## config.mk

```make
export PLATFORM = asap7
export DESIGN_NAME = load_store_unit
export DESIGN_NICKNAME = d
export VERILOG_FILES = /design/src/rtl/load_store_unit.sv
export SDC_FILE = /design/constraint.sdc
export NUM_CORES = 1
export LEC_CHECK = 0
export BUFFER_PORTS_ARGS = -buffer_cell BUFx4_ASAP7_75t_R
export CAP_MARGIN = 20
export CELL_PAD_IN_SITES_DETAIL_PLACEMENT = 1
export CELL_PAD_IN_SITES_GLOBAL_PLACEMENT = 1
export CORE_MARGIN = 0.5
export CORE_UTILIZATION = 25
export CORNER = BC
export DETAILED_ROUTE_END_ITERATION = 16
export PLACE_DENSITY = 0.66
export SLEW_MARGIN = 20
export SYNTH_ARGS = -nofsm -noshare
export SYNTH_HDL_FRONTEND = slang
export SYNTH_SLANG_ARGS = --single-unit
```

## constraint.sdc

```tcl
# times in ps, capacitances in fF
create_clock -name clock -period 220 [get_ports clock]
set_input_delay 22 -clock clock [delete_from_list [all_inputs] [get_ports clock]]
set_output_delay 22 -clock clock [all_outputs]
set_load 1 [all_outputs]
```

## src/rtl/load_store_unit.sv

```systemverilog
// load_store_unit: converts one RV32I load/store request into word-aligned
// accesses on a zero-delay RAM port. Sub-word stores are done as
// read-modify-write, and sub-word loads are sign- or zero-extended.
// Misaligned, out-of-range and illegal-width accesses are rejected without
// touching RAM.
module load_store_unit #(
  parameter int dataW       = 32,
  parameter int RAMAddrSize = 8
) (
  input  logic                   clock,
  input  logic                   reset,
  input  logic                   req,
  input  logic                   isStore,
  input  logic [2:0]             funct3,
  input  logic [31:0]            addr,
  input  logic [dataW-1:0]       storeData,
  output logic                   busy,
  output logic                   done,
  output logic                   fault,
  output logic [dataW-1:0]       loadData,
  output logic [RAMAddrSize-1:0] RAMAddr,
  output logic [dataW-1:0]       DataIn,
  output logic                   RAMWriteControl,
  input  logic [dataW-1:0]       RAMOut
);

  typedef enum logic [1:0] {IDLE, READ, WRITE, DONE} state_t;

  state_t                 state_q, state_d;
  logic                   fault_p0;
  logic                   is_store_p0;
  logic [2:0]             funct3_p0;
  logic [RAMAddrSize-1:0] addr_p0;
  logic [dataW-1:0]       store_data_p0;
  logic [dataW-1:0]       rd_word_p1;
  logic                   accept;

  // Rejection test on the raw request; any single condition rejects it.
  function automatic logic access_fault(input logic st, input logic [2:0] f3,
                                        input logic [31:0] a);
    logic illegal, range_err, half_err, word_err;
    illegal   = st ? (f3 > 3'b010) : ((f3 == 3'b011) || (f3[2:1] == 2'b11));
    range_err = |a[31:RAMAddrSize];
    half_err  = (f3[1:0] == 2'b01) && a[0];
    word_err  = (f3 == 3'b010) && (a[1:0] != 2'b00);
    return illegal | range_err | half_err | word_err;
  endfunction

  // Pull the addressed byte/half out of a little-endian word and extend it.
  function automatic logic [dataW-1:0] load_extend(input logic [dataW-1:0] w,
                                                   input logic [2:0] f3,
                                                   input logic [1:0] lane);
    logic [7:0]  b;
    logic [15:0] h;
    b = w[{lane, 3'b000} +: 8];
    h = w[{lane[1], 4'b0000} +: 16];
    case (f3)
      3'b000:  return {{(dataW-8){b[7]}}, b};
      3'b001:  return {{(dataW-16){h[15]}}, h};
      3'b100:  return {{(dataW-8){1'b0}}, b};
      3'b101:  return {{(dataW-16){1'b0}}, h};
      default: return w;
    endcase
  endfunction

  // Replace only the addressed byte/half of the captured word.
  function automatic logic [dataW-1:0] store_merge(input logic [dataW-1:0] w,
                                                   input logic [dataW-1:0] d,
                                                   input logic [2:0] f3,
                                                   input logic [1:0] lane);
    logic [dataW-1:0] m;
    m = w;
    case (f3)
      3'b000:  m[{lane, 3'b000} +: 8] = d[7:0];
      3'b001:  m[{lane[1], 4'b0000} +: 16] = d[15:0];
      default: m = d;
    endcase
    return m;
  endfunction

  assign accept = (state_q == IDLE) && req;

  // Control state: FSM register, fault flag and load result.
  always_ff @(posedge clock) begin
    if (reset) begin
      state_q  <= IDLE;
      fault_p0 <= 1'b0;
      loadData <= '0;
    end else begin
      state_q <= state_d;
      if (accept)
        fault_p0 <= access_fault(isStore, funct3, addr);
      if ((state_q == READ) && !is_store_p0)
        loadData <= load_extend(RAMOut, funct3_p0, addr_p0[1:0]);
    end
  end

  // Request latch and captured RAM word (datapath, no reset needed).
  always_ff @(posedge clock) begin
    if (accept) begin
      is_store_p0   <= isStore;
      funct3_p0     <= funct3;
      addr_p0       <= addr[RAMAddrSize-1:0];
      store_data_p0 <= storeData;
    end
    if (state_q == READ)
      rd_word_p1 <= RAMOut;
  end

  // Next-state and RAM/handshake outputs decoded from the current state.
  always_comb begin
    state_d         = state_q;
    busy            = 1'b0;
    done            = 1'b0;
    fault           = 1'b0;
    RAMAddr         = '0;
    DataIn          = '0;
    RAMWriteControl = 1'b0;
    case (state_q)
      IDLE: begin
        if (req) begin
          if (access_fault(isStore, funct3, addr)) state_d = DONE;
          else if (!isStore)                       state_d = READ;
          else if (funct3 == 3'b010)               state_d = WRITE;
          else                                     state_d = READ;
        end
      end
      READ: begin
        busy    = 1'b1;
        RAMAddr = {addr_p0[RAMAddrSize-1:2], 2'b00};
        state_d = is_store_p0 ? WRITE : DONE;
      end
      WRITE: begin
        busy            = 1'b1;
        RAMAddr         = {addr_p0[RAMAddrSize-1:2], 2'b00};
        DataIn          = store_merge(rd_word_p1, store_data_p0, funct3_p0, addr_p0[1:0]);
        RAMWriteControl = !reset;
        state_d         = DONE;
      end
      DONE: begin
        done    = 1'b1;
        fault   = fault_p0;
        state_d = IDLE;
      end
      default: state_d = IDLE;
    endcase
  end

endmodule
```

Word-level counts from Yosys, hierarchy flattened
Index checks and enable logic that the tools add are counted.
{"block": "word_totals", "ff_bits": 111, "input_bits": 103, "out_inout_bits": 76}
{"block": "classes", "addsub": 2, "n_lt_le_gt_ge": 1, "eq_ne": 11, "n_shift": 6, "mux": 17, "bitwise": 3, "n_reduce_logical": 12}
{"op": "$pmux 32 s4", "n": 1}
{"op": "$bwmux 32", "n": 2}
{"op": "$pmux 32 s2", "n": 1}
{"op": "$mux 32", "n": 1}
{"op": "$shift 16x7->32 const A", "n": 1}
{"op": "$shift 8x7->32 const A", "n": 1}
{"op": "$shiftx 16x7->32", "n": 1}
{"op": "$shiftx 32x6->16", "n": 1}
{"op": "$shiftx 32x6->8", "n": 1}
{"op": "$shiftx 8x7->32", "n": 1}
{"op": "$reduce_or 24->1", "n": 1}
{"op": "$neg 5->7", "n": 2}
{"op": "$mux 2", "n": 4}
{"op": "$mux 8", "n": 1}
{"op": "$pmux 2 s4", "n": 1}
{"op": "$eq 2x2->1 const B", "n": 3}
{"op": "$eq 3x2->1 const B", "n": 2}
{"op": "$eq 3x3->1 const B", "n": 2}
{"op": "$mux 1", "n": 6}
{"op": "$eq 2x1->1 const B", "n": 2}
{"op": "$logic_and 1x1->1", "n": 4}
{"op": "$eq 3x1->1 const B", "n": 1}
{"op": "$gt 3x2->1 const B", "n": 1}
{"op": "$logic_not 3->1", "n": 1}
{"op": "7 further kinds", "n": 10}

Longest topological paths before layout
Gate-level depths: netlist (run 1).
{"block": "logic_depth", "depth_word": 9, "ltp_mapped": 7, "depth_no_buf": 4}

Worst setup path after synthesis (run 1)
OpenSTA, ideal clock, no wires.
{"block": "synth_timing", "path_type": "register to output", "from": "register addr_p0[1]", "to": "output port DataIn[29]", "arrival_ps": 161.0, "required_time_ps": 198.0, "path_slack_ps": 37.0, "stages_incl_launch_ff": 6, "n_path_buf": 2, "cell_sequence": "DFFHQNx1 BUFx6f OR4x2 BUFx3 OA222x2 AOI21x1"}
{"block": "synth_via", "elab_chain_cells": 5, "word_cells_on_any_way": 10}
{"item": "start: declaration", "line_no": "33", "source": "logic [RAMAddrSize-1:0] addr_p0;"}
{"item": "start signal: assignment", "line_no": "103", "source": "addr_p0 <= addr[RAMAddrSize-1:0];"}
{"item": "$neg 5->7, on equally long branches", "line_no": "75, 74"}
{"item": "$shiftx 16x7->32, or another cell as far along", "line_no": "75", "source": "3'b001: m[{lane[1], 4'b0000} +: 16] = d[15:0];"}
{"item": "$bwmux 32, on equally long branches", "line_no": "75, 74"}
{"item": "$pmux 32 s2 (*)", "line_no": "73", "source": "case (f3)"}
{"item": "$mux 32 (*)", "line_no": "119", "source": "case (state_q)"}
{"item": "end: declaration", "line_no": "22", "source": "output logic [dataW-1:0] DataIn,"}
Every way passes the cells marked *; elsewhere a longest branch is shown, timed or not.

Worst setup path after layout (run 1)
{"block": "layout_timing", "from": "register funct3_p0[1]", "to": "output port DataIn[9]"}
{"block": "layout_via", "elab_chain_cells": 3, "word_cells_on_any_way": 4}
{"item": "start: declaration", "line_no": "32", "source": "logic [2:0] funct3_p0;"}
{"item": "start signal: assignment", "line_no": "102", "source": "funct3_p0 <= funct3;"}
{"item": "$eq 3x1->1 or $logic_not 3->1 (tied branches)", "line_no": "73"}
{"item": "$pmux 32 s2 (*)", "line_no": "73"}
{"item": "$mux 32 (*)", "line_no": "119"}
Marked as above.

==> flow_metrics.env, run 1 <==
export IMPL_fin_util_pct=35.7
export IMPL_numCtsBuffers=9
export IMPL_synth_flop_cell="DFFHQNx1"
export IMPL_synthTopCellsByArea="DFFHQNx1 37%, AO21x1 9.0%, NOR2x1 8.5%, AOI221x1 7.3%, NAND2x1 4.9%"
export IMPL_io_pins=179
export IMPL_relSlewSlack_pct=65.3
export IMPL_tns_ps=-741
export IMPL_top_usage_layer="M2"
export IMPL_route_vias_total=7373
export IMPL_dr_pass1_iters=4
export IMPL_drt_wl_total_microns=2640
export IMPL_die_w_microns=19.6
export IMPL_hold_start="RAMOut[22]"
export IMPL_drive_above_1_share_pct=49.2
export IMPL_m3_usage_pct=17.0
export IMPL_power_density_nw_per_um2=24800
export IMPL_grt_max_degree=42
export IMPL_clkSlewWorstSetupHoldPaths_ps=27
export IMPL_die_area_sq_um=386
export IMPL_final_antenna_net_count=0
export IMPL_worst_pin_slew_ps=111
export IMPL_nets=1066
export IMPL_use_m2_pct=18.6
export IMPL_io_buffers=176
export IMPL_setup_viol_count_final=32
export IMPL_place_gp_congestion=0.553
export IMPL_yosysTopAreaCellShare_pct=37.3
export IMPL_n_fill_cell=1971
export IMPL_synth_area_per_cell_sq_um=0.134
export IMPL_vias_per_cell=6.68
export IMPL_maxCapViolations=0
export IMPL_vdd_drop_max_mv=6.47
export IMPL_skew_ps=5.41
export IMPL_finalCritPeriodShare_pct=115
export IMPL_reg2reg_slack_ps=12
export IMPL_synth_compound_area_share_pct=33.9
export IMPL_fp_dieH_microns=19.6
export IMPL_drv_slew=0
export IMPL_p_leak_nw=72.4
export IMPL_row_count=68
export IMPL_h_tree_depth=3
export IMPL_hold_violations=0
export IMPL_dpl_cell_area_sq_um=107
export IMPL_synth_xor_area_share_pct=0.185
export IMPL_fp_coreArea_sq_um=341
export IMPL_post_drt_wl_per_cell_microns=2.39
export IMPL_cts_sinks=111
export IMPL_grt_pass1_vias=7240
export IMPL_seq_area_frac_synth_pct=37.3
export IMPL_async_reset_ff_share_pct=0
export IMPL_worstSetupPathType="flop to output pin"
export IMPL_violations="setup timing"
export IMPL_final_cells=1104
export IMPL_initial_core_util_pct=25.5
export IMPL_end_kind="output pin"
export IMPL_fmax_mhz=3970
export IMPL_yosysWarnings=1
export IMPL_hpwl_microns=1990
export IMPL_drc=0
export IMPL_dp_cells=931
export IMPL_cp_max_fo=8
export IMPL_insertedDiodeCount=0
export IMPL_synthDistinctLibCells=36
export IMPL_rsz0062_at_grt="true"
export IMPL_r2r_start="funct3_p0[1]"
export IMPL_area_growth_pct=40.4
export IMPL_final_area_sq_um=122
export IMPL_status="finished with violations"
export IMPL_drt_iter0_drc=149
export IMPL_worstHoldPathType="input pin to flop"
export IMPL_yosys_area_share_adder_pct=0
export IMPL_fin_ws_ps=-31.9
export IMPL_cts_root_buffer="BUFx4"
export IMPL_synth_seq_cells=111
export IMPL_grt_pass1_wl_microns=3920
export IMPL_start_kind="flop"
export IMPL_grt_overflow=0
export IMPL_cts_tree="built"
export IMPL_synth_largest_area_cell="DFFHQNx1"
export IMPL_grt_util_m4_pct=2.34
export IMPL_startpoint="funct3_p0[1]"
export IMPL_grt_total_usage_pct=8.24
export IMPL_synthSimpleGateAreaFrac_pct=20.1
export IMPL_synth_area_sq_um=86.8
export IMPL_synth_cells=647
export IMPL_period_needed_ps=252
export IMPL_cp_data_required_time_ps=198
export IMPL_cp_data_arrival_time_ps=230
export IMPL_synth_comb_area_leader="compound AO/OA/AOI/OAI gates"
export IMPL_clk_path_buf_depth=2
export IMPL_worstSkewPairLatency_ps=53
## repair_timing
| action | CTS | global route |
|---|---|---|
| hold buffers | 136 | 4 |
| hold endpoints to repair | 101 | 4 |
| gates resized for setup | 40 | 3 |
| cloned | 2 | 0 |
| setup buffers | 13 | 2 |
| setup endpoints to repair | 39 | 39 |
| pin swaps | 38 | 23 |
## synthesized netlist by cell type, types with 2 or more instances
cell type  instances
AOI221x1          31
AND2x2            12
OA22x2             8
AO21x1            89
DFFHQNx1         111
OR2x2             10
NAND3x1            2
OR4x1              8
OAI21x1           13
OR5x1              2
AOI21x1           16
AOI22x1            7
NAND2x1           49
BUFx6f             4
OA211x2           22
NAND2x2            2
AND3x1            11
BUFx2             28
OA31x2             9
INVx1             57
INVx2              2
OA222x2           16
BUFx3             19
NOR2x1            84
AOI211x1           8
OR3x1             11
OA21x2             7
## sequential cells by signal, summed over array words and instances (netlist names)
name and cells:
addr_p0 8, fault_p0 1, funct3_p0 3, is_store_p0 1, loadData 32, rd_word_p1 32
state_q 2, store_data_p0 32
## critical path, stage by stage, from the launching register on
cell	delay [ps]
DFFHQNx2	61
BUFx3	20
NAND3x1	8
OR3x2	34
OA222x2	29
NOR2x1	9
BUFx4f	14
## power by group
part	total, W	switching, W	internal (W)	leakage, nW
logic	0.00125	0.000574	0.000674	52.4
clock network	0.000561	0.000293	0.000268	2.20
registers	0.00122	0.000176	0.00104	17.7
## layout by cell type, fill, tap and decap left out, types with 3 or more instances in the layout
master	n
NOR2x1	84
OA22x2	8
AOI22x1	7
BUFx6f	14
AND2x2	11
OA21x2	7
AOI221x1	31
OA222x2	16
AOI211x1	8
OR3x1	10
BUFx4f	28
NAND2x1	49
AO21x1	87
INVx1	56
OA211x2	22
INVx2	3
BUFx4	158
DFFHQNx1	106
INVx5	4
OR4x1	8
OA31x2	9
AOI21x1	16
BUFx3	25
AND3x1	10
DFFHQNx2	5
OR2x2	10
BUFx2	140
OAI21x1	13
## layer usage
layer	vias up	wire length (microns)	part of all wire, %
M1	2908	-	-
M6	0	0	0
M4	112	177	6.7
M2	3970	1080	41
M5	0	82	3.1
M7	-	0	0
M3	383	1300	49
## through the flow
step | total power [W] | setup WS, ps | hold slack [ps]
after global routing | 0.00311 | -38.5 | 0.165
after detailed placement | 0.00237 | 7.54 | 36.0
after global placement | 0.00236 | 9.23 | 35.8
final | 0.00302 | -31.9 | 2.72
after floorplan | 0.00206 | 37.0 | 25.1
after CTS | 0.00302 | -33.0 | 0.0577
## logic make-up (layout without fill, tap and decap cells)
| logic type | count (synthesis) | in the layout |
|---|---|---|
| simple gates | 193 | 194 |
| flops | 111 | 111 |
| other cells | 1 | 2 |
| buf+inv | 113 | 432 |
| xor+xnor | 1 | 1 |
| compound gates | 228 | 228 |
## cell type report
type	count	area [sq um]	share of cell area [%]
multi-input cells	423	47.3	38.8
repair buffers	356	32.9	27.0
flip-flops and latches	111	32.4	26.6
clock inverters	4	0.452	0.371
clock buffers	12	2.03	1.66
well taps	136	3.97	3.25
inverters	60	2.73	2.24
tie cells	2	0.0875	0.0718
## path summary, 6_finish.rpt
check                           depth (start not counted)              to
worst min-delay path                                    3  rd_word_p1[22]
worst max register to register                          6    loadData[14]
worst min register to register                          1  rd_word_p1[19]
worst max-delay path                                    6       DataIn[9]
Note: power is estimated with default switching activity, not from simulation.
==> inputs of run 2 (changes only) <==
--- a/config.mk
+++ b/config.mk
@@ -12,6 +12,7 @@
 export CORE_MARGIN = 0.5
 export CORE_UTILIZATION = 25
 export CORNER = BC
+export CTS_BUF_LIST = BUFx4_ASAP7_75t_R BUFx8_ASAP7_75t_R
 export DETAILED_ROUTE_END_ITERATION = 16
 export PLACE_DENSITY = 0.66
 export SLEW_MARGIN = 20
==> run 2 against run 1 <==
The flow still finishes with violations (setup timing). Combinational power hardly changed. Power is 4.7% lower. Clock-buffer cell count is 3 lower. Worst hold slack worse by 0.87 ps. Utilization is 0.26 points lower. Critical path depth stayed put. Sequential power hardly changed. Routed wire length hardly changed. Sequential share of layout area is 0.19 points higher.
==> flow_metrics.env, run 2 (synthesized netlist as in run 1, its figures left out) <==
export IMPL_final_common_cell="BUFx4"
export IMPL_final_antenna_net_count=0
export IMPL_grt_total_usage_pct=8.23
export IMPL_drive_above_1_share_pct=49.2
export IMPL_fp_coreArea_sq_um=341
export IMPL_clk_path_buf_depth=2
export IMPL_fp_dieH_microns=19.6
export IMPL_fin_ws_ps=-32.7
export IMPL_finalCritPeriodShare_pct=115
export IMPL_hpwl_microns=1990
export IMPL_numCtsBuffers=9
export IMPL_skew_ps=5.18
export IMPL_grt_max_degree=42
export IMPL_cts_tree="built"
export IMPL_tns_ps=-768
export IMPL_cp_slowest_cell="DFFHQNx2"
export IMPL_row_count=68
export IMPL_setup_viol_count_final=32
export IMPL_power_density_nw_per_um2=23800
export IMPL_hold_violations=0
export IMPL_h_tree_depth=3
export IMPL_vias_per_cell=6.67
export IMPL_place_gp_congestion=0.553
export IMPL_cp_max_fo=8
export IMPL_n_fill_cell=1970
export IMPL_grt_overflow=0
export IMPL_vdd_drop_max_mv=5.38
export IMPL_post_drt_wl_per_cell_microns=2.39
export IMPL_min_path_cells=3
export IMPL_end_kind="output pin"
export IMPL_initial_core_util_pct=25.5
export IMPL_top_regs="loadData x32, rd_word_p1 x32, store_data_p0 x32"
export IMPL_reg2reg_depth=6
export IMPL_start_kind="flop"
export IMPL_dr_pass1_iters=3
export IMPL_dpl_worst_slack_ps=7.54
export IMPL_hold_start="reset"
export IMPL_cpPeakStageDelay_ps=61
export IMPL_worstHoldPathType="input pin to flop"
export IMPL_worstSetupPathType="flop to output pin"
export IMPL_nets=1066
export IMPL_drc=0
export IMPL_reg2reg_slack_ps=11
export IMPL_die_w_microns=19.6
export IMPL_r2r_start="funct3_p0[1]"
export IMPL_period_needed_ps=253
export IMPL_route_vias_total=7361
export IMPL_grt_pass1_wl_microns=3910
export IMPL_final_cell_mix="158 x BUFx4, 140 x BUFx2, 106 x DFFHQNx1, 87 x AO21x1, 84 x NOR2x1"
export IMPL_insertedDiodeCount=0
export IMPL_clkSlewWorstSetupHoldPaths_ps=28
export IMPL_die_area_sq_um=386
export IMPL_drv_slew=0
export IMPL_relSlewSlack_pct=65.3
export IMPL_worstSkewPairLatency_ps=54
export IMPL_drt_wl_total_microns=2640
export IMPL_cts_sinks=111
export IMPL_violations="setup timing"
export IMPL_cp_data_required_time_ps=198
export IMPL_io_pins=179
export IMPL_grt_pass1_vias=7238
export IMPL_area_growth_pct=39.4
export IMPL_fmax_mhz=3960
export IMPL_worst_pin_slew_ps=111
export IMPL_rr_endpoint="loadData[14]"
export IMPL_drt_iter0_drc=139
export IMPL_path_cells="BUFx3, NAND3x1, OR3x2, OA222x2, NOR2x1, BUFx4f"
export IMPL_maxCapViolations=0
export IMPL_cp_data_arrival_time_ps=231
export IMPL_hold_end="loadData[27]"
export IMPL_io_buffers=176
export IMPL_cts_root_buffer="BUFx4"
export IMPL_status="finished with violations"
export IMPL_p_leak_nw=71.4
export IMPL_rsz0062_at_grt="true"
[run 2: cell types whose count changed in the layout (fill, tap and decap cells not counted), sizes merged]
cell	delta
BUF	-3
INV	+3
[run 2: worst max-delay path: cells and delay by family, from the launching register on]
family,cells,cell delay (ps)
AND/OR/NAND/NOR,3,51
flip-flops,1,61
AO/OA/AOI/OAI,1,29
buffers and inverters,2,34
[run 2: final cells by class]
cell class | count | area, sq um | share of cell area [%]
timing repair buffer | 356 | 32.9 | 27.2
tap | 136 | 3.97 | 3.28
clock inverter | 7 | 0.685 | 0.566
tie | 2 | 0.0875 | 0.0723
clock buffer | 9 | 0.919 | 0.759
multi-input combinational | 423 | 47.3 | 39.1
sequential | 111 | 32.4 | 26.8
inverter | 60 | 2.73 | 2.25
[run 2: worst max path at each step]
| stage | cells past startpoint | startpoint | endpoint |
|---|---|---|---|
| 6_report | 6 | funct3_p0[1] | DataIn[9] |
| 5_1_grt | 6 | funct3_p0[1] | DataIn[19] |
| 4_1_cts | 6 | funct3_p0[1] | DataIn[16] |
| 3_5_place_dp | 5 | funct3_p0[1] | DataIn[9] |
| 3_3_place_gp | 5 | funct3_p0[1] | DataIn[9] |
| 2_1_floorplan | 5 | addr_p0[1] | DataIn[29] |
[run 2: per-layer routing]
metal  wire length, microns  vias to the layer above  GRT usage [%]
M5                       82                        0           1.95
M4                      177                      110           2.34
M1                        -                     2908              -
M2                     1090                     3975           18.6
M6                        0                        0              0
M3                     1290                      368           16.9
M7                        0                        -              0
[run 2: through the flow]
| step | instance area (sq um) | utilization [%] | hold slack (ps) | total power, W | instances |
|---|---|---|---|---|---|
| final | 121 | 35.5 | 1.85 | 0.00288 | 1104 |
| after global routing | 121 | 35.5 | 0.160 | 0.00297 | 1104 |
| after CTS | 120 | 35.3 | 0.0109 | 0.00288 | 1097 |
| after detailed placement | 107 | 31.3 | 36.0 | 0.00237 | 931 |
| after global placement | 107 | 31.3 | 35.8 | 0.00236 | 931 |
| after floorplan | 86.9 | - | 25.1 | 0.00206 | 648 |
[run 2: report_power, final]
part           leakage [nW]  internal (W)  switching [W]
registers              17.7       0.00104       0.000176
clock network          1.22      0.000124       0.000296
logic                  52.4      0.000674       0.000572
total                  71.4       0.00184        0.00104
[run 2: repair_timing]
item,CTS,global route
resized for setup,40,3
setup buffers,13,2
hold endpoints to repair,101,5
endpoints found under the setup margin,39,39
hold buffers,135,5
pin swaps,38,23
cloned,2,0
==> inputs of run 3 (changes only) <==
--- a/config.mk
+++ b/config.mk
@@ -9,6 +9,7 @@
 export CAP_MARGIN = 20
 export CELL_PAD_IN_SITES_DETAIL_PLACEMENT = 1
 export CELL_PAD_IN_SITES_GLOBAL_PLACEMENT = 1
+export CORE_ASPECT_RATIO = 1.1
 export CORE_MARGIN = 0.5
 export CORE_UTILIZATION = 25
 export CORNER = BC
==> run 3 against run 2 <==
The run still ends with setup timing unresolved. Cell count fell by 0.18%. First-iteration DRC count rose by 13%. Worst hold slack got worse by 0.52 ps. Critical path type unchanged. Utilization fell by 0.47 points. Critical path depth fell by 1. Sequential share of layout area rose by 0.10 points. Register-to-register slack got worse by 9.6 ps.
==> flow_metrics.env, run 3 (synthesized netlist as in run 1, its figures left out) <==
export IMPL_fmax_mhz=4080
export IMPL_drv_slew=0
export IMPL_start_kind="flop"
export IMPL_m3WireLength_microns=1280
export IMPL_cts_sinks=111
export IMPL_row_count=72
export IMPL_hpwl_microns=1990
export IMPL_relSlewSlack_pct=64.5
export IMPL_dr_pass1_iters=4
export IMPL_fin_util_pct=35.0
export IMPL_route_vias_total=7367
export IMPL_fin_ws_ps=-24.9
export IMPL_path_buf_inv=1
export IMPL_vdd_drop_max_mv=5.07
export IMPL_cts_root_buffer="BUFx4"
export IMPL_maxCapViolations=0
export IMPL_drc=0
export IMPL_fp_coreArea_sq_um=344
export IMPL_final_cells=1102
export IMPL_top_layer="M5"
export IMPL_period_needed_ps=245
export IMPL_worstHoldPathType="input pin to flop"
export IMPL_m2Wirelength_microns=1110
export IMPL_grt_overflow=0
export IMPL_fp_dieH_microns=20.5
export IMPL_hold_violations=0
export IMPL_cp_max_fo=8
export IMPL_dr_wl_m4_microns=161
export IMPL_insertedDiodeCount=0
export IMPL_area_growth_pct=38.8
export IMPL_cts_tree="built"
export IMPL_power_density_nw_per_um2=23600
export IMPL_worstSetupPathType="flop to output pin"
export IMPL_initial_core_util_pct=25.2
export IMPL_io_buffers=176
export IMPL_violations="setup timing"
export IMPL_place_gp_congestion=0.559
export IMPL_io_pins=179
export IMPL_whs_ps=1.32
export IMPL_critical_path_top_delay_family="compound AO/OA/AOI/OAI gates"
export IMPL_cp_data_required_time_ps=198
export IMPL_p_leak_nw=70.7
export IMPL_final_antenna_net_count=0
export IMPL_vias_per_cell=6.69
export IMPL_final_cell_mix="153 x BUFx4, 140 x BUFx2, 106 x DFFHQNx1, 87 x AO21x1, 84 x NOR2x1"
export IMPL_cp_data_arrival_time_ps=223
export IMPL_finalCritPeriodShare_pct=111
export IMPL_grt_max_degree=42
export IMPL_grt_total_usage_pct=8.40
export IMPL_worstSkewPairLatency_ps=52
export IMPL_nets=1056
export IMPL_h_tree_depth=3
export IMPL_die_area_sq_um=386
export IMPL_cp_slowest_cell="DFFHQNx2"
export IMPL_setup_viol_count_final=32
export IMPL_clkSlewWorstSetupHoldPaths_ps=27
export IMPL_clk_path_buf_depth=2
export IMPL_path_cells="OA211x2, OAI21x1, OA22x2, AOI21x1, BUFx4f"
export IMPL_grt_pass1_vias=7217
export IMPL_cpPeakStageDelay_ps=64
export IMPL_die_w_microns=18.8
export IMPL_top_regs="loadData x32, rd_word_p1 x32, store_data_p0 x32"
export IMPL_dp_cells=937
export IMPL_drt_wl_total_microns=2680
export IMPL_rsz0062_at_grt="true"
export IMPL_grt_pass1_wl_microns=3980
export IMPL_drt_iter0_drc=157
export IMPL_drive_above_1_share_pct=48.9
export IMPL_numCtsBuffers=9
export IMPL_final_common_cell="BUFx4"
export IMPL_status="finished with violations"
export IMPL_post_drt_wl_per_cell_microns=2.43
export IMPL_worst_pin_slew_ps=114
export IMPL_skew_ps=3.90
export IMPL_end_kind="output pin"
==> run 3: metrics by stage <==
| step | cell area (sq um) | worst slack (ps) | total power, W | setup TNS (ps) |
|---|---|---|---|---|
| finish | 121 | -24.9 | 0.00284 | -647 |
| global route | 121 | -33.6 | 0.00293 | -927 |
| CTS | 119 | -26.8 | 0.00284 | -739 |
| detailed placement | 107 | 9.71 | 0.00236 | 0 |
| global placement | 107 | 11.7 | 0.00236 | 0 |
| floorplan | 86.9 | 37.0 | 0.00206 | 0 |
==> run 3: power breakdown <==
part | leakage [nW] | switching (W) | internal (W)
sequential | 17.7 | 0.000175 | 0.00104
clock | 1.09 | 0.000280 | 0.000118
combinational | 51.9 | 0.000570 | 0.000656
total | 70.7 | 0.00103 | 0.00181
==> run 3: path summary, 6_finish.rpt <==
path                        from              to  slack, ps  cells after the start
setup reg to reg      addr_p0[1]    loadData[20]          2                      5
hold reg to reg   rd_word_p1[17]  rd_word_p1[17]         36                      1
setup / recovery    funct3_p0[1]      DataIn[16]        -25                      5
hold / removal        RAMOut[20]  rd_word_p1[20]          1                      4
==> run 3: timing repair <==
action	in CTS	in global routing
resized for setup	33	18
endpoints found under the hold margin	96	13
pin swaps	28	16
gates cloned	1	0
hold buffers	127	13
setup buffers	8	0
setup endpoints to repair	32	32
==> run 3: layout make-up <==
type / instances / area, sq um
Clock buffer: 9 / 0.919
Clock inverter: 7 / 0.773
Fill cell: 1990 / 224
Inverter: 60 / 2.73
Multi-Input combinational cell: 423 / 47.5
Sequential cell: 111 / 32.4
Tap cell: 144 / 4.20
Tie cell: 2 / 0.0875
Timing Repair Buffer: 346 / 31.9
==> run 3: metal layers <==
layer	vias to the layer above	GRT usage, %
M7	-	0
M6	0	0
M5	0	3.07
M4	136	1.79
M3	373	16.5
M2	3971	19.7
M1	2887	-
==> run 3: tightest hold or removal path, delay by kind of cell <==
kind	cells	cell delay, ps
AOI/OAI and AO/OA	1	6
and+or+nand+nor	1	10
buffers and inverters	2	30
